Note: the PDK is modified. The flow below ran on ASAP7 with modified .lib files, in which the cells' delays, pin capacitances and power were randomly rescaled. The results are therefore not those of the original ASAP7. The other PDK files (.lef, .gds, wire RC) are unchanged.

`src/rtl/alu_exec_if.sv`:
```
// Handshake and result bus between the ID/EX stage, the execute ALU and EX/MEM.
// The master drives operations in; the slave (the ALU) returns results and HI/LO.
interface alu_exec_if #(
    parameter int WIDTH = 32
);
    logic             in_valid;
    logic             in_ready;
    logic [1:0]       alu_op;
    logic [5:0]       funct;
    logic [WIDTH-1:0] src_a;
    logic [WIDTH-1:0] src_b;
    logic             out_valid;
    logic [WIDTH-1:0] result;
    logic             zero;
    logic             illegal;
    logic [WIDTH-1:0] hi;
    logic [WIDTH-1:0] lo;

    modport master (
        output in_valid, alu_op, funct, src_a, src_b,
        input  in_ready, out_valid, result, zero, illegal, hi, lo
    );

    modport slave (
        input  in_valid, alu_op, funct, src_a, src_b,
        output in_ready, out_valid, result, zero, illegal, hi, lo
    );
endinterface

```
`src/rtl/alu_exec_unit.sv`:
```
// MIPS execute-stage ALU: single-cycle ops with a registered result, plus
// iterative shift-add multiply and restoring divide into HI/LO.
module alu_exec_unit #(
    parameter int WIDTH = 32,
    parameter int CNT_W = 6
) (
    input  logic      clk,
    input  logic      rst_n,
    alu_exec_if.slave bus
);
    typedef enum logic [1:0] {IDLE, MUL, DIV, FIX} state_t;

    localparam int W2 = 2 * WIDTH;

    localparam logic [5:0] F_ADD   = 6'b100000;
    localparam logic [5:0] F_SUB   = 6'b100010;
    localparam logic [5:0] F_AND   = 6'b100100;
    localparam logic [5:0] F_OR    = 6'b100101;
    localparam logic [5:0] F_NOR   = 6'b100111;
    localparam logic [5:0] F_SLT   = 6'b101010;
    localparam logic [5:0] F_SLTU  = 6'b101011;
    localparam logic [5:0] F_MFHI  = 6'b010000;
    localparam logic [5:0] F_MFLO  = 6'b010010;
    localparam logic [5:0] F_MULT  = 6'b011000;
    localparam logic [5:0] F_MULTU = 6'b011001;
    localparam logic [5:0] F_DIV   = 6'b011010;
    localparam logic [5:0] F_DIVU  = 6'b011011;

    state_t             state;
    logic [CNT_W-1:0]   cnt;
    logic [WIDTH-1:0]   res_p1;
    logic               vld_p1;
    logic               zero_p1;
    logic               ill_p1;
    logic [WIDTH-1:0]   hi_q;
    logic [WIDTH-1:0]   lo_q;

    logic [W2-1:0]      acc_p0;
    logic [WIDTH-1:0]   opb_p0;
    logic [WIDTH-1:0]   a_raw_p0;
    logic               is_div_p0;
    logic               neg_q_p0;
    logic               neg_r_p0;
    logic               dz_p0;

    logic               accept;
    logic signed [WIDTH-1:0] a_s;
    logic signed [WIDTH-1:0] b_s;
    logic [WIDTH-1:0]   sc_res;
    logic               sc_ill;
    logic               it_start;
    logic               it_div;
    logic               it_signed;

    logic [WIDTH:0]     mul_sum;
    logic [W2-1:0]      mul_next;
    logic [WIDTH:0]     rem_sh;
    logic [WIDTH:0]     diff;
    logic [W2-1:0]      div_next;
    logic [WIDTH-1:0]   fix_hi;
    logic [WIDTH-1:0]   fix_lo;

    function automatic logic [WIDTH-1:0] magnitude(input logic [WIDTH-1:0] v, input logic is_signed);
        return (is_signed && v[WIDTH-1]) ? (~v + WIDTH'(1)) : v;
    endfunction

    function automatic logic [WIDTH-1:0] apply_sign(input logic [WIDTH-1:0] v, input logic neg);
        return neg ? (~v + WIDTH'(1)) : v;
    endfunction

    function automatic logic [W2-1:0] apply_sign2(input logic [W2-1:0] v, input logic neg);
        return neg ? (~v + W2'(1)) : v;
    endfunction

    assign accept   = bus.in_valid & bus.in_ready;
    assign a_s      = bus.src_a;
    assign b_s      = bus.src_b;

    always_comb begin
        sc_res    = '0;
        sc_ill    = 1'b0;
        it_start  = 1'b0;
        it_div    = 1'b0;
        it_signed = 1'b0;
        case (bus.alu_op)
            2'b00: sc_res = bus.src_a + bus.src_b;
            2'b01: sc_res = bus.src_a - bus.src_b;
            2'b11: sc_res = bus.src_a & bus.src_b;
            default: begin
                case (bus.funct)
                    F_ADD:   sc_res = bus.src_a + bus.src_b;
                    F_SUB:   sc_res = bus.src_a - bus.src_b;
                    F_AND:   sc_res = bus.src_a & bus.src_b;
                    F_OR:    sc_res = bus.src_a | bus.src_b;
                    F_NOR:   sc_res = ~(bus.src_a | bus.src_b);
                    F_SLT:   sc_res = {{(WIDTH-1){1'b0}}, (a_s < b_s)};
                    F_SLTU:  sc_res = {{(WIDTH-1){1'b0}}, (bus.src_a < bus.src_b)};
                    F_MFHI:  sc_res = hi_q;
                    F_MFLO:  sc_res = lo_q;
                    F_MULT:  begin it_start = 1'b1; it_signed = 1'b1; end
                    F_MULTU: it_start = 1'b1;
                    F_DIV:   begin it_start = 1'b1; it_div = 1'b1; it_signed = 1'b1; end
                    F_DIVU:  begin it_start = 1'b1; it_div = 1'b1; end
                    default: sc_ill = 1'b1;
                endcase
            end
        endcase
    end

    // Iteration step: upper half accumulates (mul) or holds the partial remainder (div)
    always_comb begin
        mul_sum  = {1'b0, acc_p0[W2-1:WIDTH]} + {1'b0, (acc_p0[0] ? opb_p0 : {WIDTH{1'b0}})};
        mul_next = {mul_sum, acc_p0[WIDTH-1:1]};
        rem_sh   = {acc_p0[W2-1:WIDTH], acc_p0[WIDTH-1]};
        diff     = rem_sh - {1'b0, opb_p0};
        if (!diff[WIDTH]) begin
            div_next = {diff[WIDTH-1:0], acc_p0[WIDTH-2:0], 1'b1};
        end else begin
            div_next = {rem_sh[WIDTH-1:0], acc_p0[WIDTH-2:0], 1'b0};
        end
    end

    // Divide-by-zero bypasses sign correction so HI keeps the raw dividend
    always_comb begin
        fix_hi = '0;
        fix_lo = '0;
        if (is_div_p0) begin
            if (dz_p0) begin
                fix_lo = '1;
                fix_hi = a_raw_p0;
            end else begin
                fix_lo = apply_sign(acc_p0[WIDTH-1:0], neg_q_p0);
                fix_hi = apply_sign(acc_p0[W2-1:WIDTH], neg_r_p0);
            end
        end else begin
            {fix_hi, fix_lo} = apply_sign2(acc_p0, neg_q_p0);
        end
    end

    // Stage p0: operand latch and iteration datapath
    always_ff @(posedge clk) begin
        if (accept && it_start) begin
            opb_p0    <= magnitude(bus.src_b, it_signed);
            acc_p0    <= {{WIDTH{1'b0}}, magnitude(bus.src_a, it_signed)};
            a_raw_p0  <= bus.src_a;
            is_div_p0 <= it_div;
            neg_q_p0  <= it_signed & (bus.src_a[WIDTH-1] ^ bus.src_b[WIDTH-1]);
            neg_r_p0  <= it_signed & bus.src_a[WIDTH-1];
            dz_p0     <= (bus.src_b == '0);
        end else if (state == MUL) begin
            acc_p0 <= mul_next;
        end else if (state == DIV) begin
            acc_p0 <= div_next;
        end
    end

    // Stage p1: control FSM, registered result and HI/LO
    always_ff @(posedge clk or negedge rst_n) begin
        if (!rst_n) begin
            state   <= IDLE;
            cnt     <= '0;
            res_p1  <= '0;
            vld_p1  <= 1'b0;
            zero_p1 <= 1'b0;
            ill_p1  <= 1'b0;
            hi_q    <= '0;
            lo_q    <= '0;
        end else begin
            vld_p1 <= 1'b0;
            case (state)
                IDLE: begin
                    if (accept) begin
                        if (it_start) begin
                            state <= it_div ? DIV : MUL;
                            cnt   <= CNT_W'(WIDTH);
                        end else begin
                            res_p1  <= sc_res;
                            zero_p1 <= (sc_res == '0);
                            ill_p1  <= sc_ill;
                            vld_p1  <= 1'b1;
                        end
                    end
                end
                MUL, DIV: begin
                    cnt <= cnt - CNT_W'(1);
                    if (cnt == CNT_W'(1)) begin
                        state <= FIX;
                    end
                end
                FIX: begin
                    hi_q    <= fix_hi;
                    lo_q    <= fix_lo;
                    res_p1  <= fix_lo;
                    zero_p1 <= (fix_lo == '0);
                    ill_p1  <= 1'b0;
                    vld_p1  <= 1'b1;
                    state   <= IDLE;
                end
                default: state <= IDLE;
            endcase
        end
    end

    assign bus.in_ready  = (state == IDLE);
    assign bus.out_valid = vld_p1;
    assign bus.result    = res_p1;
    assign bus.zero      = zero_p1;
    assign bus.illegal   = ill_p1;
    assign bus.hi        = hi_q;
    assign bus.lo        = lo_q;
endmodule

```
`src/flat_wrapper.sv`:
```
// flat-port wrapper written by rule: the top's interface ports become plain ports
module alu_exec_unit_flat 
#(
    parameter int WIDTH = 32,
    parameter int CNT_W = 6
)
  (clk, rst_n, bus_in_valid, bus_alu_op, bus_funct, bus_src_a, bus_src_b, bus_in_ready, bus_out_valid, bus_result, bus_zero, bus_illegal, bus_hi, bus_lo);
  alu_exec_if #(.WIDTH(WIDTH)) bus_i ();
  input  logic clk;
  input  logic rst_n;
  input wire logic [$bits(bus_i.in_valid)-1:0] bus_in_valid;
  input wire logic [$bits(bus_i.alu_op)-1:0] bus_alu_op;
  input wire logic [$bits(bus_i.funct)-1:0] bus_funct;
  input wire logic [$bits(bus_i.src_a)-1:0] bus_src_a;
  input wire logic [$bits(bus_i.src_b)-1:0] bus_src_b;
  output wire logic [$bits(bus_i.in_ready)-1:0] bus_in_ready;
  output wire logic [$bits(bus_i.out_valid)-1:0] bus_out_valid;
  output wire logic [$bits(bus_i.result)-1:0] bus_result;
  output wire logic [$bits(bus_i.zero)-1:0] bus_zero;
  output wire logic [$bits(bus_i.illegal)-1:0] bus_illegal;
  output wire logic [$bits(bus_i.hi)-1:0] bus_hi;
  output wire logic [$bits(bus_i.lo)-1:0] bus_lo;
  assign bus_i.in_valid = bus_in_valid;
  assign bus_i.alu_op = bus_alu_op;
  assign bus_i.funct = bus_funct;
  assign bus_i.src_a = bus_src_a;
  assign bus_i.src_b = bus_src_b;
  assign bus_in_ready = bus_i.in_ready;
  assign bus_out_valid = bus_i.out_valid;
  assign bus_result = bus_i.result;
  assign bus_zero = bus_i.zero;
  assign bus_illegal = bus_i.illegal;
  assign bus_hi = bus_i.hi;
  assign bus_lo = bus_i.lo;
  alu_exec_unit #(.WIDTH(WIDTH), .CNT_W(CNT_W)) u_core (.clk(clk), .rst_n(rst_n), .bus(bus_i));
endmodule
```
`config.mk`:
```
export PLATFORM = asap7
export DESIGN_NAME = alu_exec_unit_flat
export DESIGN_NICKNAME = d
export VERILOG_FILES = /design/src/rtl/alu_exec_if.sv /design/src/rtl/alu_exec_unit.sv /design/src/flat_wrapper.sv
export SDC_FILE = /design/constraint.sdc
export NUM_CORES = 1
export LEC_CHECK = 0
export BUFFER_PORTS_ARGS = -buffer_cell BUFx2_ASAP7_75t_R
export CAP_MARGIN = 5
export CORE_UTILIZATION = 50
export CORNER = TC
export CTS_CLUSTER_SIZE = 28
export DETAILED_ROUTE_END_ITERATION = 6
export PLACE_DENSITY = 0.73
export SETUP_SLACK_MARGIN = 5.0
export SLEW_MARGIN = 10
export SYNTH_ARGS = -nofsm -noshare
export SYNTH_HDL_FRONTEND = slang
export SYNTH_SLANG_ARGS = --single-unit
export TC_NLDM_LIB_FILES = /design/modified/asap7sc7p5t_AO_RVT_TT_nldm_211120.lib /design/modified/asap7sc7p5t_INVBUF_RVT_TT_nldm_220122.lib /design/modified/asap7sc7p5t_OA_RVT_TT_nldm_211120.lib /design/modified/asap7sc7p5t_SIMPLE_RVT_TT_nldm_211120.lib /design/modified/asap7sc7p5t_SEQ_RVT_TT_nldm_220123.lib
export TNS_END_PERCENT = 5
```
`constraint.sdc`:
```
# times in ps, capacitances in fF
create_clock -name clk -period 1375 [get_ports clk]
set_input_delay 137.5 -clock clk [delete_from_list [all_inputs] [get_ports clk]]
set_output_delay 137.5 -clock clk [all_outputs]
set_load 1 [all_outputs]
```
`asap7_excerpts/config.mk`:
```
# Excerpt of asap7/config.mk
# A value set with ?= is a default, which the design's own settings replace.
export DONT_USE_CELLS          = *x1p*_ASAP7* *xp*_ASAP7*
export DONT_USE_CELLS          += SDF* ICG*
export PLACE_DENSITY ?= 0.60
export MIN_ROUTING_LAYER       ?= M2
export MIN_CLK_ROUTING_LAYER   ?= M4
export MAX_ROUTING_LAYER       ?= M7
```
`asap7_excerpts/tech.lef`:
```
# Excerpt of asap7/lef/asap7_tech_1x_201209.lef
LAYER M2
  TYPE ROUTING ;
  DIRECTION HORIZONTAL ;
  WIDTH 0.018 ;
  PITCH 0.045 0.036 ;
END M2
LAYER M3
  TYPE ROUTING ;
  DIRECTION VERTICAL ;
  PITCH 0.036 ;
  WIDTH 0.018 ;
END M3
LAYER M4
  TYPE ROUTING ;
  DIRECTION HORIZONTAL ;
  PITCH 0.048 ;
  WIDTH 0.024 ;
END M4
LAYER M5
  TYPE ROUTING ;
  DIRECTION VERTICAL ;
  PITCH 0.048 ;
  WIDTH 0.024 ;
END M5
LAYER M6
  TYPE ROUTING ;
  DIRECTION HORIZONTAL ;
  PITCH 0.064 ;
  WIDTH 0.032 ;
END M6
LAYER M7
  TYPE ROUTING ;
  DIRECTION VERTICAL ;
  PITCH 0.064 ;
  WIDTH 0.032 ;
  TYPE ROUTING ;
  DIRECTION VERTICAL ;
END M7
# Excerpt of asap7/lef/asap7sc7p5t_28_R_1x_220121a.lef
SITE asap7sc7p5t
  CLASS CORE ;
  SIZE 0.054 BY 0.270 ;
END asap7sc7p5t
```
`asap7_excerpts/setRC.tcl`:
```
# Excerpt of asap7/setRC.tcl
# kohm/um and fF/um, for estimates until the routed wires are extracted.
set_layer_rc -layer M2 -resistance 4.62311E-02 -capacitance 1.84542E-01
set_layer_rc -layer M3 -resistance 3.63251E-02 -capacitance 1.53955E-01
set_layer_rc -layer M4 -resistance 2.03083E-02 -capacitance 1.89434E-01
set_layer_rc -layer M5 -resistance 1.93005E-02 -capacitance 1.71593E-01
set_layer_rc -layer M6 -resistance 1.18619E-02 -capacitance 1.76146E-01
set_layer_rc -layer M7 -resistance 1.25311E-02 -capacitance 1.47030E-01
set_wire_rc -signal -resistance 3.23151E-02 -capacitance 1.73323E-01
set_wire_rc -clock -resistance 5.13971E-02 -capacitance 1.44549E-01
```
`asap7_excerpts/modified/cells.lib`:
```
/* modified .lib (not the original values) */
/* Excerpt of the modified library that the flow read. It holds, for a selection of cell families,
   the type with the most instances after synthesis of the first run. Some cells of the worst setup
   path after synthesis of the first run are included. Some of that path's arcs have their delay
   table, with only the index points near the path's slews and loads. Where several tables fit an
   arc's edges, the slowest sets its delay; tables that set no delay on this path are left out. The
   other tables are samples, cut to their first index points. Units and nominal conditions, the same
   in each file, are given once. Everything else is left out. */
/* /design/modified/asap7sc7p5t_AO_RVT_TT_nldm_211120.lib (modified) */
library (asap7sc7p5t_AO_RVT_TT_nldm_211120) {
  delay_model : table_lookup;
  capacitive_load_unit (1,ff);
  leakage_power_unit : "1pW";
  time_unit : "1ps";
  voltage_unit : "1V";
  input_threshold_pct_fall : 50;
  input_threshold_pct_rise : 50;
  nom_voltage : 0.7;
  output_threshold_pct_fall : 50;
  output_threshold_pct_rise : 50;
  slew_lower_threshold_pct_fall : 10;
  slew_lower_threshold_pct_rise : 10;
  slew_upper_threshold_pct_fall : 90;
  slew_upper_threshold_pct_rise : 90;
  lu_table_template (delay_template_7x7_x1) {
    variable_1 : input_net_transition;
    variable_2 : total_output_net_capacitance;
  }
  power_lut_template (power_template_7x7_x1) {
    variable_1 : input_transition_time;
    variable_2 : total_output_net_capacitance;
  }
  cell (AO21x1_ASAP7_75t_R) {
    area : 0.08748;
    leakage_power () {
      value : 268.146;
    }
    pin (Y) {
      direction : output;
      function : "(A1 * A2) + (B)";
      max_capacitance : 46.08;
      timing () {
        related_pin : "B";
        timing_sense : positive_unate;
        timing_type : combinational;
        when : "(!A1 * A2)";
        cell_fall (delay_template_7x7_x1) {
          index_1 ("5, 10, 20");
          index_2 ("0.72, 1.44");
          values ( \
            "15.1913, 17.4187", \
            "16.1026, 18.3302", \
            "17.9707, 20.1835" \
          );
        }
      }
      internal_power () {
        related_pin : "B";
        when : "(!A1 * !A2)";
        rise_power (power_template_7x7_x1) {
          index_1 ("5, 10");
          index_2 ("0.72, 1.44, 2.88");
          values ( \
            "0.135436, 0.140869, 0.145316", \
            "0.129862, 0.134988, 0.139599" \
          );
        }
      }
    }
    pin (A1) {
      direction : input;
      capacitance : 0.472621;
    }
    pin (A2) {
      direction : input;
      capacitance : 0.484517;
    }
    pin (B) {
      direction : input;
      capacitance : 0.485126;
    }
  }
}
/* /design/modified/asap7sc7p5t_INVBUF_RVT_TT_nldm_220122.lib (modified) */
library (asap7sc7p5t_INVBUF_RVT_TT_nldm_211120) {
  lu_table_template (delay_template_7x7_x1) {
    variable_1 : input_net_transition;
    variable_2 : total_output_net_capacitance;
  }
  cell (BUFx2_ASAP7_75t_R) {
    area : 0.0729;
    leakage_power () {
      value : 366.986;
    }
    pin (Y) {
      direction : output;
      function : "A";
      max_capacitance : 92.16;
      timing () {
        related_pin : "A";
        timing_sense : positive_unate;
        timing_type : combinational;
        cell_rise (delay_template_7x7_x1) {
          index_1 ("5, 10");
          index_2 ("5.76, 11.52, 23.04");
          values ( \
            "28.6648, 41.1673, 65.8507", \
            "30.6514, 43.0795, 67.7357" \
          );
        }
      }
    }
    pin (A) {
      direction : input;
      capacitance : 0.480851;
    }
  }
  cell (INVx1_ASAP7_75t_R) {
    area : 0.04374;
    leakage_power () {
      value : 134.036;
    }
    pin (Y) {
      direction : output;
      function : "!A";
      max_capacitance : 46.08;
      timing () {
        related_pin : "A";
        timing_sense : negative_unate;
        timing_type : combinational;
        cell_fall (delay_template_7x7_x1) {
          index_1 ("10, 20, 40, 80");
          index_2 ("0.72, 1.44, 2.88");
          values ( \
            "9.40988, 12.3947, 18.1009", \
            "12.3294, 16.3166, 22.4501", \
            "16.1882, 21.7436, 29.9915", \
            "21.1762, 28.9358, 40.4999" \
          );
        }
      }
    }
    pin (A) {
      direction : input;
      capacitance : 0.570334;
    }
  }
}
/* /design/modified/asap7sc7p5t_OA_RVT_TT_nldm_211120.lib (modified) */
library (asap7sc7p5t_OA_RVT_TT_nldm_211120) {
  lu_table_template (delay_template_7x7_x1) {
    variable_1 : input_net_transition;
    variable_2 : total_output_net_capacitance;
  }
  cell (OA21x2_ASAP7_75t_R) {
    area : 0.10206;
    leakage_power () {
      value : 316.523;
    }
    pin (Y) {
      direction : output;
      function : "(A1 * B) + (A2 * B)";
      max_capacitance : 92.16;
      timing () {
        related_pin : "A1";
        timing_sense : positive_unate;
        timing_type : combinational;
        cell_rise (delay_template_7x7_x1) {
          index_1 ("5, 10, 20");
          index_2 ("1.44, 2.88");
          values ( \
            "22.928, 26.9368", \
            "24.5812, 28.5873", \
            "28.1796, 32.1248" \
          );
        }
      }
    }
    pin (A1) {
      direction : input;
      capacitance : 0.52695;
    }
    pin (A2) {
      direction : input;
      capacitance : 0.555646;
    }
    pin (B) {
      direction : input;
      capacitance : 0.544021;
    }
  }
}
/* /design/modified/asap7sc7p5t_SIMPLE_RVT_TT_nldm_211120.lib (modified) */
library (asap7sc7p5t_SIMPLE_RVT_TT_nldm_211120) {
  lu_table_template (delay_template_7x7_x1) {
    variable_1 : input_net_transition;
    variable_2 : total_output_net_capacitance;
  }
  power_lut_template (power_template_7x7_x1) {
    variable_1 : input_transition_time;
    variable_2 : total_output_net_capacitance;
  }
  cell (AND2x2_ASAP7_75t_R) {
    area : 0.08748;
    leakage_power () {
      value : 378.959;
    }
    pin (Y) {
      direction : output;
      function : "(A * B)";
      max_capacitance : 92.16;
      timing () {
        related_pin : "A";
        timing_sense : positive_unate;
        timing_type : combinational;
        cell_rise (delay_template_7x7_x1) {
          index_1 ("5, 10, 20");
          index_2 ("1.44, 2.88, 5.76");
          values ( \
            "15.8935, 18.8242, 23.9161", \
            "16.8842, 19.8061, 24.9176", \
            "18.7724, 21.6893, 26.7878" \
          );
        }
      }
    }
    pin (A) {
      direction : input;
      capacitance : 0.401161;
    }
    pin (B) {
      direction : input;
      capacitance : 0.436847;
    }
  }
  cell (FAx1_ASAP7_75t_R) {
    area : 0.20412;
    pin (CON) {
      direction : output;
      function : "(!A * !B) + (!A * !CI) + (!B * !CI)";
      max_capacitance : 46.08;
      timing () {
        related_pin : "CI";
        timing_sense : negative_unate;
        timing_type : combinational;
        when : "(!A * B)";
        cell_rise (delay_template_7x7_x1) {
          index_1 ("10, 20, 40");
          index_2 ("0.72, 1.44");
          values ( \
            "14.4521, 18.6319", \
            "16.625, 20.8676", \
            "21.2275, 25.6204" \
          );
        }
      }
    }
    pin (SN) {
      direction : output;
      function : "(A * B * !CI) + (A * !B * CI) + (!A * B * CI) + (!A * !B * !CI)";
      max_capacitance : 46.08;
    }
    pin (A) {
      direction : input;
      capacitance : 1.60772;
    }
    pin (B) {
      direction : input;
      capacitance : 1.7571;
    }
    pin (CI) {
      direction : input;
      capacitance : 1.31512;
    }
  }
  cell (MAJx2_ASAP7_75t_R) {
    area : 0.13122;
    leakage_power () {
      value : 273.331;
    }
    pin (Y) {
      direction : output;
      function : "(A * B) + (A * C) + (B * C)";
      max_capacitance : 92.16;
    }
    pin (A) {
      direction : input;
      capacitance : 0.525904;
    }
    pin (B) {
      direction : input;
      capacitance : 0.992385;
    }
    pin (C) {
      direction : input;
      capacitance : 0.843929;
    }
  }
  cell (NAND2x1_ASAP7_75t_R) {
    area : 0.08748;
    leakage_power () {
      value : 137.766;
    }
    pin (Y) {
      direction : output;
      function : "(!A) + (!B)";
      max_capacitance : 46.08;
      timing () {
        related_pin : "B";
        timing_sense : negative_unate;
        timing_type : combinational;
        cell_rise (delay_template_7x7_x1) {
          index_1 ("5, 10");
          index_2 ("0.72, 1.44");
          values ( \
            "6.14587, 8.3823", \
            "7.41826, 9.61308" \
          );
        }
      }
    }
    pin (A) {
      direction : input;
      capacitance : 0.861459;
    }
    pin (B) {
      direction : input;
      capacitance : 0.861588;
    }
  }
  cell (NOR2x1_ASAP7_75t_R) {
    area : 0.08748;
    leakage_power () {
      value : 105.04;
    }
    pin (Y) {
      direction : output;
      function : "(!A * !B)";
      max_capacitance : 46.08;
      timing () {
        related_pin : "A";
        timing_sense : negative_unate;
        timing_type : combinational;
        cell_rise (delay_template_7x7_x1) {
          index_1 ("5, 10, 20");
          index_2 ("0.72, 1.44");
          values ( \
            "7.69181, 10.017", \
            "8.93795, 11.2815", \
            "10.9165, 13.5242" \
          );
        }
      }
    }
    pin (A) {
      direction : input;
      capacitance : 0.901224;
    }
    pin (B) {
      direction : input;
      capacitance : 0.915462;
    }
  }
  cell (OR2x2_ASAP7_75t_R) {
    area : 0.08748;
    leakage_power () {
      value : 376.967;
    }
    pin (Y) {
      direction : output;
      function : "(A) + (B)";
      max_capacitance : 92.16;
    }
    pin (A) {
      direction : input;
      capacitance : 0.430709;
    }
    pin (B) {
      direction : input;
      capacitance : 0.442649;
    }
  }
  cell (OR3x1_ASAP7_75t_R) {
    area : 0.08748;
    pin (Y) {
      direction : output;
      function : "(A) + (B) + (C)";
      max_capacitance : 46.08;
      timing () {
        related_pin : "A";
        timing_sense : positive_unate;
        timing_type : combinational;
        cell_rise (delay_template_7x7_x1) {
          index_1 ("5, 10, 20");
          index_2 ("0.72, 1.44");
          values ( \
            "10.7768, 13.2556", \
            "12.1341, 14.6083", \
            "14.4629, 16.943" \
          );
        }
      }
    }
    pin (A) {
      direction : input;
      capacitance : 0.502783;
    }
    pin (B) {
      direction : input;
      capacitance : 0.470103;
    }
    pin (C) {
      direction : input;
      capacitance : 0.470346;
    }
  }
  cell (TIEHIx1_ASAP7_75t_R) {
    area : 0.04374;
    leakage_power () {
      value : 1.78874;
    }
    pin (H) {
      direction : output;
      function : "1";
    }
  }
  cell (XNOR2x2_ASAP7_75t_R) {
    area : 0.16038;
    leakage_power () {
      value : 562.958;
    }
    pin (Y) {
      direction : output;
      function : "(A * B) + (!A * !B)";
      max_capacitance : 92.16;
      timing () {
        related_pin : "A";
        timing_sense : negative_unate;
        timing_type : combinational;
        when : "!B";
        cell_fall (delay_template_7x7_x1) {
          index_1 ("20, 40, 80");
          index_2 ("1.44, 2.88, 5.76");
          values ( \
            "40.0808, 43.8411, 50.0061", \
            "44.9283, 48.6936, 54.8666", \
            "51.7142, 55.4653, 61.6234" \
          );
        }
      }
      internal_power () {
        related_pin : "B";
        when : "!A";
        rise_power (power_template_7x7_x1) {
          index_1 ("5, 10, 20");
          index_2 ("1.44, 2.88, 5.76");
          values ( \
            "0.763918, 0.776145, 0.78816", \
            "0.757742, 0.769462, 0.781037", \
            "0.748647, 0.760367, 0.772601" \
          );
        }
      }
    }
    pin (A) {
      direction : input;
      capacitance : 0.982382;
    }
    pin (B) {
      direction : input;
      capacitance : 0.949751;
    }
  }
}
/* /design/modified/asap7sc7p5t_SEQ_RVT_TT_nldm_220123.lib (modified) */
library (asap7sc7p5t_SEQ_RVT_TT_nldm_220123) {
  lu_table_template (delay_template_7x7) {
    variable_1 : input_net_transition;
    variable_2 : total_output_net_capacitance;
  }
  power_lut_template (passive_power_template_7x1) {
    variable_1 : input_transition_time;
  }
  cell (DFFHQNx1_ASAP7_75t_R) {
    area : 0.2916;
    leakage_power () {
      value : 445.69;
    }
    pin (QN) {
      direction : output;
      function : "IQN";
      max_capacitance : 46.08;
      timing () {
        related_pin : "CLK";
        timing_sense : non_unate;
        timing_type : rising_edge;
        cell_rise (delay_template_7x7) {
          index_1 ("5, 10, 20");
          index_2 ("0.72, 1.44, 2.88");
          values ( \
            "57.6693, 63.663, 73.4247", \
            "59.7919, 65.7923, 75.5562", \
            "63.7996, 69.8018, 79.5645" \
          );
        }
      }
    }
    pin (CLK) {
      direction : input;
      capacitance : 0.545946;
      internal_power () {
        when : "(!D * !QN)";
        fall_power (passive_power_template_7x1) {
          index_1 ("5, 10, 20");
          values ( \
            "0.648436, 0.644558, 0.637892" \
          );
        }
      }
    }
    pin (D) {
      direction : input;
      capacitance : 0.642645;
    }
    ff (IQN,IQNN) {
      clocked_on : "CLK";
      next_state : "!D";
    }
  }
}
```
Results with the modified .lib:
## Use of the excerpt's cells after synthesis of the first run

Cells by type:

| cell | count | area (um^2) |
|---|---|---|
| INVx1 | 306 | 13.384 |
| BUFx2 | 290 | 21.141 |
| AO21x1 | 280 | 24.494 |
| XNOR2x2 | 270 | 43.303 |
| OA21x2 | 208 | 21.228 |
| AND2x2 | 205 | 17.933 |
| NAND2x1 | 187 | 16.359 |
| NOR2x1 | 153 | 13.384 |
| DFFHQNx1 | 132 | 38.491 |
| OR2x2 | 116 | 10.148 |
| OR3x1 | 109 | 9.535 |
| MAJx2 | 107 | 14.041 |
| FAx1 | 6 | 1.225 |
| TIEHIx1 | 1 | 0.044 |
| types not in the excerpt (30) | 987 | 151.515 |
| all cells | 3357 | 396.226 |

## Worst setup path after synthesis of the first run, arc by arc

Ideal clock, no wire load.

| launch | value |
|---|---|
| path type | input -> register |
| arrival at the input port | 137.5 ps |

Arcs:

| cell | arc | edge in and out | slew at the input (ps) | output load (fF) | arc delay (ps) |
|---|---|---|---|---|---|
| BUFx2 | A -> Y | rise -> rise | 0.0 | 6.75 | 28.8 |
| XNOR2x2 | A -> Y | rise -> fall | 35.8 | 4.36 | 50.8 |
| OAI21x1 | B -> Y | fall -> rise | 22.6 | 0.74 | 11.5 |
| AOI221x1 | C -> Y | rise -> fall | 24.0 | 1.98 | 16.8 |
| OA211x2 | A1 -> Y | fall -> fall | 28.7 | 1.82 | 41.9 |
| OA211x2 | A2 -> Y | fall -> fall | 18.4 | 0.75 | 36.4 |
| AOI211x1 | B -> Y | fall -> rise | 14.4 | 3.07 | 21.2 |
| OA31x2 | A2 -> Y | rise -> rise | 35.2 | 2.36 | 41.1 |
| OA21x2 | A1 -> Y | rise -> rise | 19.1 | 1.48 | 28.0 |
| OR3x1 | A -> Y | rise -> rise | 13.6 | 0.93 | 13.7 |
| AOI21x1 | A1 -> Y | rise -> fall | 9.7 | 0.49 | 6.4 |
| AO21x1 | B -> Y | fall -> fall | 8.0 | 1.32 | 17.6 |
| FAx1 | CI -> CON | fall -> rise | 10.3 | 0.57 | 13.6 |
| INVx1 | A -> Y | rise -> fall | 24.6 | 0.50 | 11.9 |
| OA33x2 | B2 -> Y | fall -> fall | 12.2 | 0.37 | 38.1 |
| OA211x2 | B -> Y | fall -> fall | 14.2 | 0.54 | 38.9 |
| OA21x2 | B -> Y | fall -> fall | 13.6 | 0.49 | 19.7 |
| OA211x2 | A2 -> Y | fall -> fall | 8.9 | 0.54 | 32.8 |
| OA21x2 | B -> Y | fall -> fall | 13.6 | 0.74 | 20.2 |
| AO22x1 | B1 -> Y | fall -> fall | 9.8 | 0.86 | 19.5 |
| NAND2x1 | B -> Y | fall -> rise | 9.0 | 0.54 | 6.6 |
| OA21x2 | B -> Y | rise -> rise | 12.8 | 0.65 | 23.5 |

| at the end point | value |
|---|---|
| arrival | 676.7 ps |
| data required time | 1351.1 ps |
| path slack | 674.4 ps |

Results with the modified .lib:
==> results of run 1 <==
## Yosys cell counts, types with 30 or more instances
library cell,number
AND2x2,205
AND3x1,130
AND4x1,60
AO21x1,280
AO221x1,73
AO22x1,33
AO32x1,43
AOI21x1,77
BUFx2,290
DFFASRHQNx1,107
DFFHQNx1,132
INVx1,306
MAJx2,107
NAND2x1,187
NOR2x1,153
OA211x2,98
OA21x2,208
OAI21x1,97
OR2x2,116
OR3x1,109
OR4x1,30
XNOR2x2,270
XOR2x2,53
## final timing paths
check	start	endpoint	cells after the start	slack [ps]
worst min register to register	u_core.a_raw_p0[9]	u_core.a_raw_p0[9]	1	63
worst max-delay path	bus_src_a[2]	u_core.bus.result[0]	22	669
worst min-delay path	rst_n	u_core.bus.hi[29]	1	55
min in group clk	u_core.a_raw_p0[9]	u_core.a_raw_p0[9]	1	63
worst max register to register	u_core.state[0]	u_core.bus.zero	12	740
max in group asynchronous	rst_n	u_core.bus.hi[4]	2	1119
## kinds of logic after synthesis
family / after synthesis / share of synthesized area (%)
AO/OA/AOI/OAI: 1049 / 30.7
buffers and inverters: 599 / 8.81
adder cells (fa/ha/maj): 113 / 3.85
AND/OR/NAND/NOR: 1031 / 23.5
XOR/XNOR: 325 / 13.2
other: 1 / 0.0110
flip-flops: 239 / 20.0
## power by group
part / leakage, nW / internal (mW) / total, mW / switching, mW
combinational: 583 / 0.786 / 1.23 / 0.442
clock: 34.4 / 0.143 / 0.240 / 0.0962
sequential: 90.3 / 0.346 / 0.481 / 0.135
total: 708 / 1.28 / 1.95 / 0.674
## through the flow
step                power [mW]  cell area, um^2
floorplan                 1.57              401
global placement          1.69              401
detailed placement        1.70              401
CTS                       1.94              410
global route              2.00              410
finish                    1.95              410
## routing by layer
| layer | vias to the layer above | GRT usage, % | wire length (um) |
|---|---|---|---|
| M3 | 3209 | 30.6 | 5700 |
| M2 | 18477 | 35.6 | 4000 |
| M7 | - | 0.0185 | 0 |
| M4 | 314 | 6.70 | 2110 |
| M5 | 17 | 2.62 | 345 |
| M6 | 0 | 0 | 34 |
| M1 | 11692 | - | - |
## state kept, by name, summed over array words and instances (netlist names), 2 cells and up
register / count
u_core.acc_p0: 64
u_core.bus.result: 32
u_core.a_raw_p0: 32
u_core.bus.hi: 32
u_core.state: 2
u_core.opb_p0: 32
u_core.cnt: 6
u_core.bus.lo: 32
## area by class of cell
class | instances | area, um^2 | area share [%]
multi-input combinational | 2518 | 282 | 68.9
sequential | 239 | 79.1 | 19.3
timing repair buffer | 193 | 14.4 | 3.52
inverter | 306 | 13.4 | 3.27
tap | 258 | 7.52 | 1.84
clock buffer | 24 | 7.28 | 1.78
tie | 107 | 4.68 | 1.14
clock inverter | 10 | 1.25 | 0.306
==> key figures, run 1 <==
Logic synthesis
  • Yosys reg bits: 239
  • Distinct cell type count after synthesis: 44
  • Synth warnings: 1
  • Synth area leader: XNOR2x2
  • Seq/Total Area, Yosys: 20.0%
  • Post-synth top area share: between 10 and 15%
  • Synth Instances: 3357
  • Area contributors post-synth: XNOR2x2 11%, DFFASRHQNx1 10%, DFFHQNx1 9.7%, AO21x1 6.2%, OA21x2 5.4%
  • Asr flop ratio synth: 44.8%
  • Primary FF master, synth: DFFHQNx1
  • Mapped Area: 396 um^2
  • Avg Cell Area, Syn: 0.118 um^2

Die
  • Die Height: 30.2 um
  • Row cnt: 103
  • Initial core utilization: 50.7%
  • I/O pins: 175
  • Core area: a little under 800 um^2
  • Total die area: 909 um^2
  • Die X-Extent: 30.2 um

Critical path
  • Crit Path Max Fanout: 20
  • Slowest cell on the critical path: OA31x2
  • Top Family by Delay on Critical Path: compound AO/OA/AOI/OAI gates
  • Setup crit end kind: register
  • Most used cell along the critical path: OA21x2
  • Startpoint Class: primary input
  • Critical path, cell by cell: BUFx2 > INVx1 > OA21x2 > AOI221x1 > OA211x2 > OA211x2 > AOI211x1 > OA31x2 > OA21x2 > OR3x1 > AOI21x1 > AO21x1 > FAx1 > INVx1 > OA33x2 > OA211x2 > OA21x2 > OA211x2 > OA21x2 > AO22x1 > NAND2x1 > OA21x2
  • Crit path required time: roughly 1400 ps
  • Crit path buf inv count: 3
  • Worst path max stage delay: 47 ps
  • Crit path kind: primary input to register
  • Critical Path AT: 778 ps

Cells and area
  • Filler Cell Count: 4193
  • Antenna Cells: 0
  • Most frequent cells in the layout: 307 x INVx1, 280 x AO21x1, 270 x XNOR2x2
  • Layout area overhead: 3.44%
  • Commonest non-fill, non-tap cell in the layout: INVx1
  • Share of layout cells above drive strength 1: 39.9%
  • Finished Core Util: 52.5%
  • Final #Nets: 3465
  • Post-route insts no fill: 3655

Clock network
  • CTS sink cnt: 239
  • CTS H-tree depth: 1
  • Hold Buf Count CTS: 0
  • CTS tree: done
  • CTS Buf Count: 19
  • Post CTS Setup Buffer Count: 0
  • Clock latency on the worst-skew pair: 101 ps
  • Post-cts sizing count: 0
  • Clk root buf: BUFx8
  • CTS clk-pin slew, worst paths: 18 ps
  • CTS Buffer Depth: 3

Placement
  • Placer Congestion: 0.696
  • Number of port buffers: 174
  • Placed insts: 3621
  • Hpwl dp: 9550 um
  • Dpl ws: 586 ps

Global routing
  • All-Layer GR Usage: 15.5%
  • Total grt overflow: 0
  • First-pass GRT wire length: 17200 um
  • Pin count of the biggest net entering global routing: 110
  • Vias in the first global route: 27940

Timing
  • RSZ-0062 raised after global routing: no
  • Finish-stage setup viols: 0
  • Max Slew Vio Count: 0
  • Setup TNS: 0 ps
  • Tcrit/Tclk final: around half
  • Worst setup margin: roughly 670 ps
  • Clock Skew: 13.1 ps
  • Max Fclk: 1420 MHz
  • Final Hold Fails: 0
  • Tightest Pin Transition: 238 ps
  • Min Hold Slack: 55.2 ps
  • Max-Slew Margin vs Limit: 25.8%
  • Minimum clock period: around 700 ps

Power
  • LEAKAGE: 708 nW
  • Max VDD drop: around 0.0018 V
  • Power Density: 4760 nW/um^2

Routing
  • Vias/cell: 9.22
  • Number of remaining DRC errors: 0
  • Vias: 33709
  • Initial DRC count: between 1000 and 1500
  • Detailed Route WL: roughly 12000 um
  • WL/cell: 3.33 um
  • Number of routed nets with antenna violations: 0
  • Drt first pass iters: 7

Run
  • Max-cap viol count: 0

Worst hold path
  • Hold crit path type: primary input to asynchronous set/reset pin

Status
  • Status: complete, no violations
(Power assumes the default switching activity.)
==> run 2, diff against run 1 <==
ABC_AREA = 1   (was default)
PLACE_DENSITY = 0.72   (was 0.73)
clock period = 689 ps   (was 1375 ps; I/O delays follow)
Results with the modified .lib:
==> key figures, run 2 <==
Global routing
  • All-Layer GR Usage: 15.6% (+0.14 points)
  • Vias in the first global route: 30321 (+8.5%)
  • Total grt overflow: 0 (unchanged)
  • Pin count of the biggest net entering global routing: 73 (-34%)
  • First-pass GRT wire length: 18500 um (+7.4%)

Placement
  • Hpwl dp: 10600 um (+11%)
  • Number of port buffers: 174 (unchanged)
  • Dpl cell area: 428 um^2 (+6.7%)
  • Placer Congestion: 0.670 (-3.8%)

Timing
  • RSZ-0062 raised after global routing: no
  • Max Slew Vio Count: 0 (unchanged)
  • Tightest Pin Transition: 259 ps (+21.4 ps)
  • Finish-stage setup viols: 0 (unchanged)
  • Clock Skew: 9.46 ps (-3.65 ps)
  • Max-Slew Margin vs Limit: 19.1% (-6.7 points)
  • Setup TNS: 0 ps (unchanged)
  • Min Hold Slack: -0.0983 ps (-55.3 ps)
  • Final Hold Fails: 1 (+1)
  • Max Fclk: roughly 1800 MHz
  • Tcrit/Tclk final: 79.6%
  • Minimum clock period: 548 ps

Critical path
  • Critical Path AT: 620 ps (-158 ps)
  • Crit path required time: 761 ps (-686 ps)
  • Worst r2r dst: u_core.acc_p0[37]
  • Crit Path Max Fanout: 45 (+130%)
  • Slowest cell on the critical path: DFFHQNx1
  • Crit path kind: register to register
  • R2R Path Start: u_core.acc_p0[31]
  • Worst R2R Path Depth: 19 (+7)
  • Register-to-register setup slack: 141 ps (-600 ps)
  • Setup crit end kind: register
  • Most used cell along the critical path: AOI21x1
  • Worst path max stage delay: 87 ps (+39 ps)
  • Startpoint Class: register
  • Critical path, cell by cell: INVx1 > NOR2x1 > FAx1 > NOR2x1 > AOI21x1 > AOI21x1 > OAI21x1 > AOI21x1 > OAI21x1 > AOI21x1 > OAI21x1 > NAND2x1 > NAND2x2 > NAND2x2 > AOI21x1 > NOR2x2 > AOI21x1 > OAI21x1 > AOI21x1

Die
  • Die X-Extent: 30.9 um (+2.5%)
  • Row cnt: 106 (+2.9%)
  • Initial core utilization: 50.6% (-0.11 points)
  • Total die area: 955 um^2 (+5.1%)
  • Die Height: 30.9 um (+2.5%)
  • Core area: 825 um^2 (+5.7%)
  • I/O pins: 175 (unchanged)

Logic synthesis
  • Synth warnings: 1 (unchanged)
  • Avg Cell Area, Syn: 0.109 um^2 (-7.9%)
  • Top-count cell post-synth: AO21x1
  • Seq/Total Area, Yosys: 18.9% (-1.0 points)
  • Area contributors post-synth: AO21x1 12%, DFFASRHQNx1 9.7%, DFFHQNx1 9.2%, AOI21x1 8.9%, NAND2x1 8.6%
  • Synth area leader: AO21x1
  • Synth Instances: 3843 (+14%)
  • Yosys reg bits: 239 (unchanged)
  • Primary FF master, synth: DFFHQNx1
  • Post-synth top area share: 11.6% (+0.69 points)
  • Synth cell count leaders: 555 x AO21x1, 488 x INVx1, 413 x NAND2x1
  • Asr flop ratio synth: 44.8% (unchanged)
  • Distinct cell type count after synthesis: 49 (+11%)
  • Mapped Area: 418 um^2 (+5.5%)

Power
  • Power Density: 9640 nW/um^2 (+100%)
  • Max VDD drop: 0.00403 V (+120%)
  • LEAKAGE: 744 nW (+5.1%)

Status
  • Status: complete, but fails checks
  • Failing checks: negative hold slack

Routing
  • Drt first pass iters: 4 (-3)
  • WL/cell: 3.04 um (-8.7%)
  • Number of remaining DRC errors: 0 (unchanged)
  • Initial DRC count: 849 (-20%)
  • Vias: 36198 (+7.4%)
  • Detailed Route WL: 12900 um (+6.0%)
  • Number of routed nets with antenna violations: 0 (unchanged)
  • Vias/cell: 8.53 (-7.5%)

Cells and area
  • Layout area overhead: 4.54%
  • Area of the multi-input gates: 298 um^2 (+5.5%)
  • Most frequent cells in the layout: 555 x AO21x1, 486 x INVx1, 413 x NAND2x1
  • Largest Register: u_core.acc_p0
  • Max reg flops: 64 (unchanged)
  • Final instance area: 437 um^2 (+6.6%)
  • Filler Cell Count: 4683 (+12%)
  • Commonest non-fill, non-tap cell in the layout: AO21x1
  • FF/Latch Area: 79.1 um^2 (about the same)
  • Share of layout cells above drive strength 1: 22.9% (-17 points)
  • Final #Nets: 4045 (+17%)
  • Antenna Cells: 0 (unchanged)

Clock network
  • CTS sink cnt: 239 (unchanged)
  • CTS H-tree depth: 1 (unchanged)
  • CTS clk-pin slew, worst paths: 22 ps (+4 ps)
  • Clk root buf: BUFx8
  • CTS tree: done
  • CTS Buffer Depth: 3 (unchanged)
  • Clock latency on the worst-skew pair: 97 ps (-4 ps)
  • CTS Buf Count: 18 (-1)

Worst hold path
  • Hold Path Depth: 3
  • Hold crit path type: primary input to register
  • Hold Path Origin: bus_src_a[23]
  • Endpoint of the worst hold path: u_core.acc_p0[23]

Run
  • Max-cap viol count: 0 (unchanged)
run 2: layer usage:
layer / GRT usage (%) / routed length [um]
M5: 2.13 / 296
M3: 30.0 / 5890
M2: 37.8 / 4430
M7: 0 / 5
M4: 6.36 / 2290
M6: 0 / 4
run 2: cells by family (layout without fill, tap and decap cells):
family / count (synthesis) / in the layout / share of synthesized area (%)
AO/OA/AOI/OAI: 1290 / 1290 / 33.1
flip-flops: 239 / 239 / 18.9
AND/OR/NAND/NOR: 1402 / 1402 / 31.5
buffers and inverters: 739 / 766 / 9.85
adder cells (fa/ha/maj): 18 / 18 / 0.670
XOR/XNOR: 154 / 154 / 5.93
other: 1 / 107 / 0.0105
run 2: cell type report:
cell class	count	share of cell area [%]
Clock buffer	25	1.52
Clock inverter	7	0.237
Inverter	524	5.44
Multi-Input combinational cell	2864	68.1
Sequential cell	239	18.1
Tap cell	266	1.78
Tie cell	107	1.07
Timing Repair Buffer	210	3.73
run 2: worst max-delay path: cells and delay by family, from the launching register on:
| kind | cells | cell delay (ps) |
|---|---|---|
| fa+ha+maj | 1 | 30 |
| flops | 1 | 87 |
| compound gates | 11 | 186 |
| simple gates | 6 | 126 |
| buf+inv | 1 | 51 |
run 2: per-stage QoR:
| step | power, mW | cells | hold slack, ps | worst slack (ps) | util, % |
|---|---|---|---|---|---|
| after floorplan | 3.45 | 3949 | 42.9 | 243 | - |
| after global placement | 3.74 | 4200 | 56.4 | 176 | 51.9 |
| after detailed placement | 3.76 | 4200 | 56.8 | 166 | 51.9 |
| after CTS | 4.18 | 4239 | 0.418 | 168 | 52.9 |
| after global routing | 4.33 | 4242 | 0.916 | 124 | 52.9 |
| final | 4.21 | 4242 | -0.0983 | 141 | 52.9 |
run 2: power breakdown:
group	switching, mW	internal (mW)	leakage (nW)
Combinational	1.31	1.51	622
Clock	0.176	0.251	29.4
Sequential	0.203	0.761	91.8
run 2: what timing repair did:
| item | 4_1_cts | 5_1_grt |
|---|---|---|
| setup buffers | 0 | 0 |
| hold buffers | 7 | 0 |
| resized for setup | 0 | 0 |
| endpoints found under the hold margin | 39 | 0 |
run 2: worst max-delay path by stage:
| stage | start | to | slack (ps) |
|---|---|---|---|
| 3_5_place_dp | u_core.acc_p0[31] | u_core.acc_p0[62] | 166 |
| 4_1_cts | u_core.acc_p0[31] | u_core.acc_p0[43] | 168 |
| 3_3_place_gp | u_core.acc_p0[31] | u_core.acc_p0[62] | 176 |
| 2_1_floorplan | bus_src_a[20] | u_core.bus.zero | 243 |
| 5_1_grt | u_core.acc_p0[31] | u_core.acc_p0[37] | 124 |
| 6_report | u_core.acc_p0[31] | u_core.acc_p0[37] | 141 |
==> run 3, diff against run 2 <==
clock period = 530 ps   (was 689 ps; I/O delays follow)
Results with the modified .lib:
==> key figures, run 3 (synthesis results as in run 2) <==
Status
  • Status: complete, no violations

Clock network
  • CTS H-tree depth: 1 (unchanged)
  • CTS Buffer Depth: 3 (unchanged)
  • Clk root buf: BUFx8
  • Clock latency on the worst-skew pair: 97 ps (about the same)
  • CTS clk-pin slew, worst paths: 17 ps (-5 ps)
  • CTS Buf Count: 18 (unchanged)
  • CTS sink cnt: 239 (unchanged)
  • CTS tree: done
  • Post CTS Setup Buffer Count: 0 (unchanged)

Cells and area
  • Antenna Cells: 0 (unchanged)
  • Finished Core Util: 53.6% (+0.65 points)
  • Largest Register: u_core.acc_p0
  • Final instance area: 442 um^2 (+1.2%)
  • Post-route insts no fill: 4298 (+1.3%)
  • Layout area overhead: 5.82%
  • Filler Cell Count: 4548 (-2.9%)
  • Max reg flops: 64 (unchanged)
  • Commonest non-fill, non-tap cell in the layout: AO21x1
  • Final #Nets: 4101 (+1.4%)
  • Share of layout cells above drive strength 1: 24.0% (+1.1 points)
  • Most frequent cells in the layout: 555 x AO21x1, 485 x INVx1, 413 x NAND2x1

Critical path
  • Startpoint Class: register
  • Critical Path AT: 532 ps (-89 ps)
  • Worst r2r dst: u_core.bus.hi[30]
  • Worst setup startpoint: u_core.acc_p0[0]
  • Crit path required time: 601 ps (-160 ps)
  • Crit Path Max Fanout: 29 (-36%)
  • Worst Setup EP: u_core.bus.hi[30]
  • R2R Path Start: u_core.acc_p0[0]
  • Register-to-register setup slack: 69 ps (-71 ps)
  • Crit path kind: register to register
  • Worst R2R Path Depth: 14 (-5)
  • Critical path, cell by cell: BUFx6f > AND3x4 > AND4x1 > NAND2x2 > NOR2x2 > AND2x2 > NAND2x2 > NAND2x2 > OAI21x1 > AO21x1 > AO21x1 > XOR2x2 > AO21x1 > AO21x1
  • Slowest cell on the critical path: DFFHQNx1
  • Most used cell along the critical path: AO21x1
  • Worst path max stage delay: 74 ps (-13 ps)
  • Setup crit end kind: register

Power
  • Power Density: 12500 nW/um^2 (+30%)
  • Max VDD drop: 0.00519 V (+29%)
  • LEAKAGE: 764 nW (+2.8%)

Routing
  • Highest metal used: M7
  • WL M4: 2460 um (+7.4%)
  • Vias: 36402 (+0.56%)
  • Drt first pass iters: 4 (unchanged)
  • Number of remaining DRC errors: 0 (unchanged)
  • Number of routed nets with antenna violations: 0 (unchanged)
  • M3 WL post-DR: 5780 um (-1.9%)
  • Initial DRC count: 872 (+2.7%)
  • Routed M2 length: 4390 um (-0.88%)
  • Detailed Route WL: 13000 um (+0.57%)
  • WL/cell: 3.02 um (-0.75%)
  • Vias/cell: 8.47 (-0.75%)

Timing
  • Minimum clock period: 461 ps (-87.7 ps)
  • Max Fclk: 2170 MHz (+19%)
  • Setup TNS: 0 ps (unchanged)
  • RSZ-0062 raised after global routing: no
  • Final Hold Fails: 0 (-1)
  • Max Slew Vio Count: 0 (unchanged)
  • Finish-stage setup viols: 0 (unchanged)
  • Tcrit/Tclk final: 86.9% (+7.3 points)
  • Clock Skew: 10.6 ps (+1.19 ps)
  • Tightest Pin Transition: 233 ps (-25.9 ps)
  • Max-Slew Margin vs Limit: 27.2% (+8.1 points)

Die
  • Total die area: 955 um^2 (unchanged)
  • Row cnt: 106 (unchanged)
  • Die Height: 30.9 um (unchanged)
  • Die X-Extent: 30.9 um (unchanged)
  • Core area: 825 um^2 (unchanged)
  • Initial core utilization: 50.6% (unchanged)
  • I/O pins: 175 (unchanged)

Global routing
  • Pin count of the biggest net entering global routing: 78 (+6.8%)
  • All-Layer GR Usage: 15.6% (+0.026 points)
  • First-pass GRT wire length: 18500 um (-0.25%)
  • Total grt overflow: 0 (unchanged)
  • Vias in the first global route: 30262 (-0.19%)

Placement
  • Hpwl dp: 10600 um (+0.52%)
  • Placed insts: 4232 (+0.76%)
  • Number of port buffers: 174 (unchanged)
  • Placer Congestion: 0.675 (+0.82%)
  • Dpl cell area: 431 um^2 (+0.79%)

Run
  • Max-cap viol count: 0 (unchanged)

Worst hold path
  • Hold crit path type: primary input to register
-- run 3: changes by cell type in the layout (fill, tap and decap cells not counted), sizes merged --
cell,change
CKINVDC,+1
INV,-1
BUF,+56
-- run 3: cell type report --
cell class	instances	area [um^2]	share of cell area (%)
Inverter	524	23.8	5.38
Clock inverter	7	1.47	0.333
Tap cell	266	7.76	1.75
Clock buffer	25	6.81	1.54
Timing Repair Buffer	266	21.0	4.75
Tie cell	107	4.68	1.06
Sequential cell	239	79.1	17.9
Multi-Input combinational cell	2864	298	67.3
-- run 3: layer usage --
metal | up-vias | GRT usage, %
M7 | - | 0.0521
M6 | 2 | 0
M5 | 16 | 2.22
M4 | 322 | 7.35
M3 | 3475 | 29.4
M2 | 19582 | 37.6
M1 | 13005 | -
-- run 3: how the worst min path moves through the flow --
stage / start / end / slack (ps) / cells after the start
global placement: u_core.a_raw_p0[14] / u_core.a_raw_p0[14] / 57 / 1
floorplan: rst_n / u_core.bus.hi[0] / 27 / 0
CTS: bus_src_a[4] / u_core.acc_p0[4] / 0.2 / 4
finish: bus_src_a[19] / u_core.acc_p0[19] / 5 / 4
global route: bus_src_b[27] / u_core.opb_p0[27] / 1 / 3
detailed placement: u_core.a_raw_p0[14] / u_core.a_raw_p0[14] / 57 / 1
-- run 3: per-stage QoR --
| stage | total power [mW] | setup WS (ps) | hold slack, ps |
|---|---|---|---|
| global route | 5.69 | 50.7 | 1.44 |
| floorplan | 4.49 | 99.5 | 27.0 |
| finish | 5.53 | 69.2 | 4.94 |
| CTS | 5.49 | 71.1 | 0.173 |
| global placement | 4.89 | 62.0 | 56.6 |
| detailed placement | 4.92 | 53.4 | 57.5 |
-- run 3: repair_timing --
item / in CTS / in global routing
endpoints found under the hold margin: 72 / 2
gates resized for setup: 0 / 0
hold buffers: 32 / 2
-- run 3: worst max-delay path, delay by kind of cell, from the launching register on --
family	cells	cell delay [ps]
buffers and inverters	1	40
flip-flops	1	74
AO/OA/AOI/OAI	5	124
AND/OR/NAND/NOR	7	156
XOR/XNOR	1	34
-- run 3: report_power, final --
part / total [mW] / internal (mW) / switching (mW) / leakage (nW)
clock network: 0.583 / 0.341 / 0.242 / 31.7
logic: 3.72 / 2.00 / 1.73 / 641
registers: 1.22 / 0.988 / 0.234 / 91.8
total: 5.53 / 3.32 / 2.20 / 764
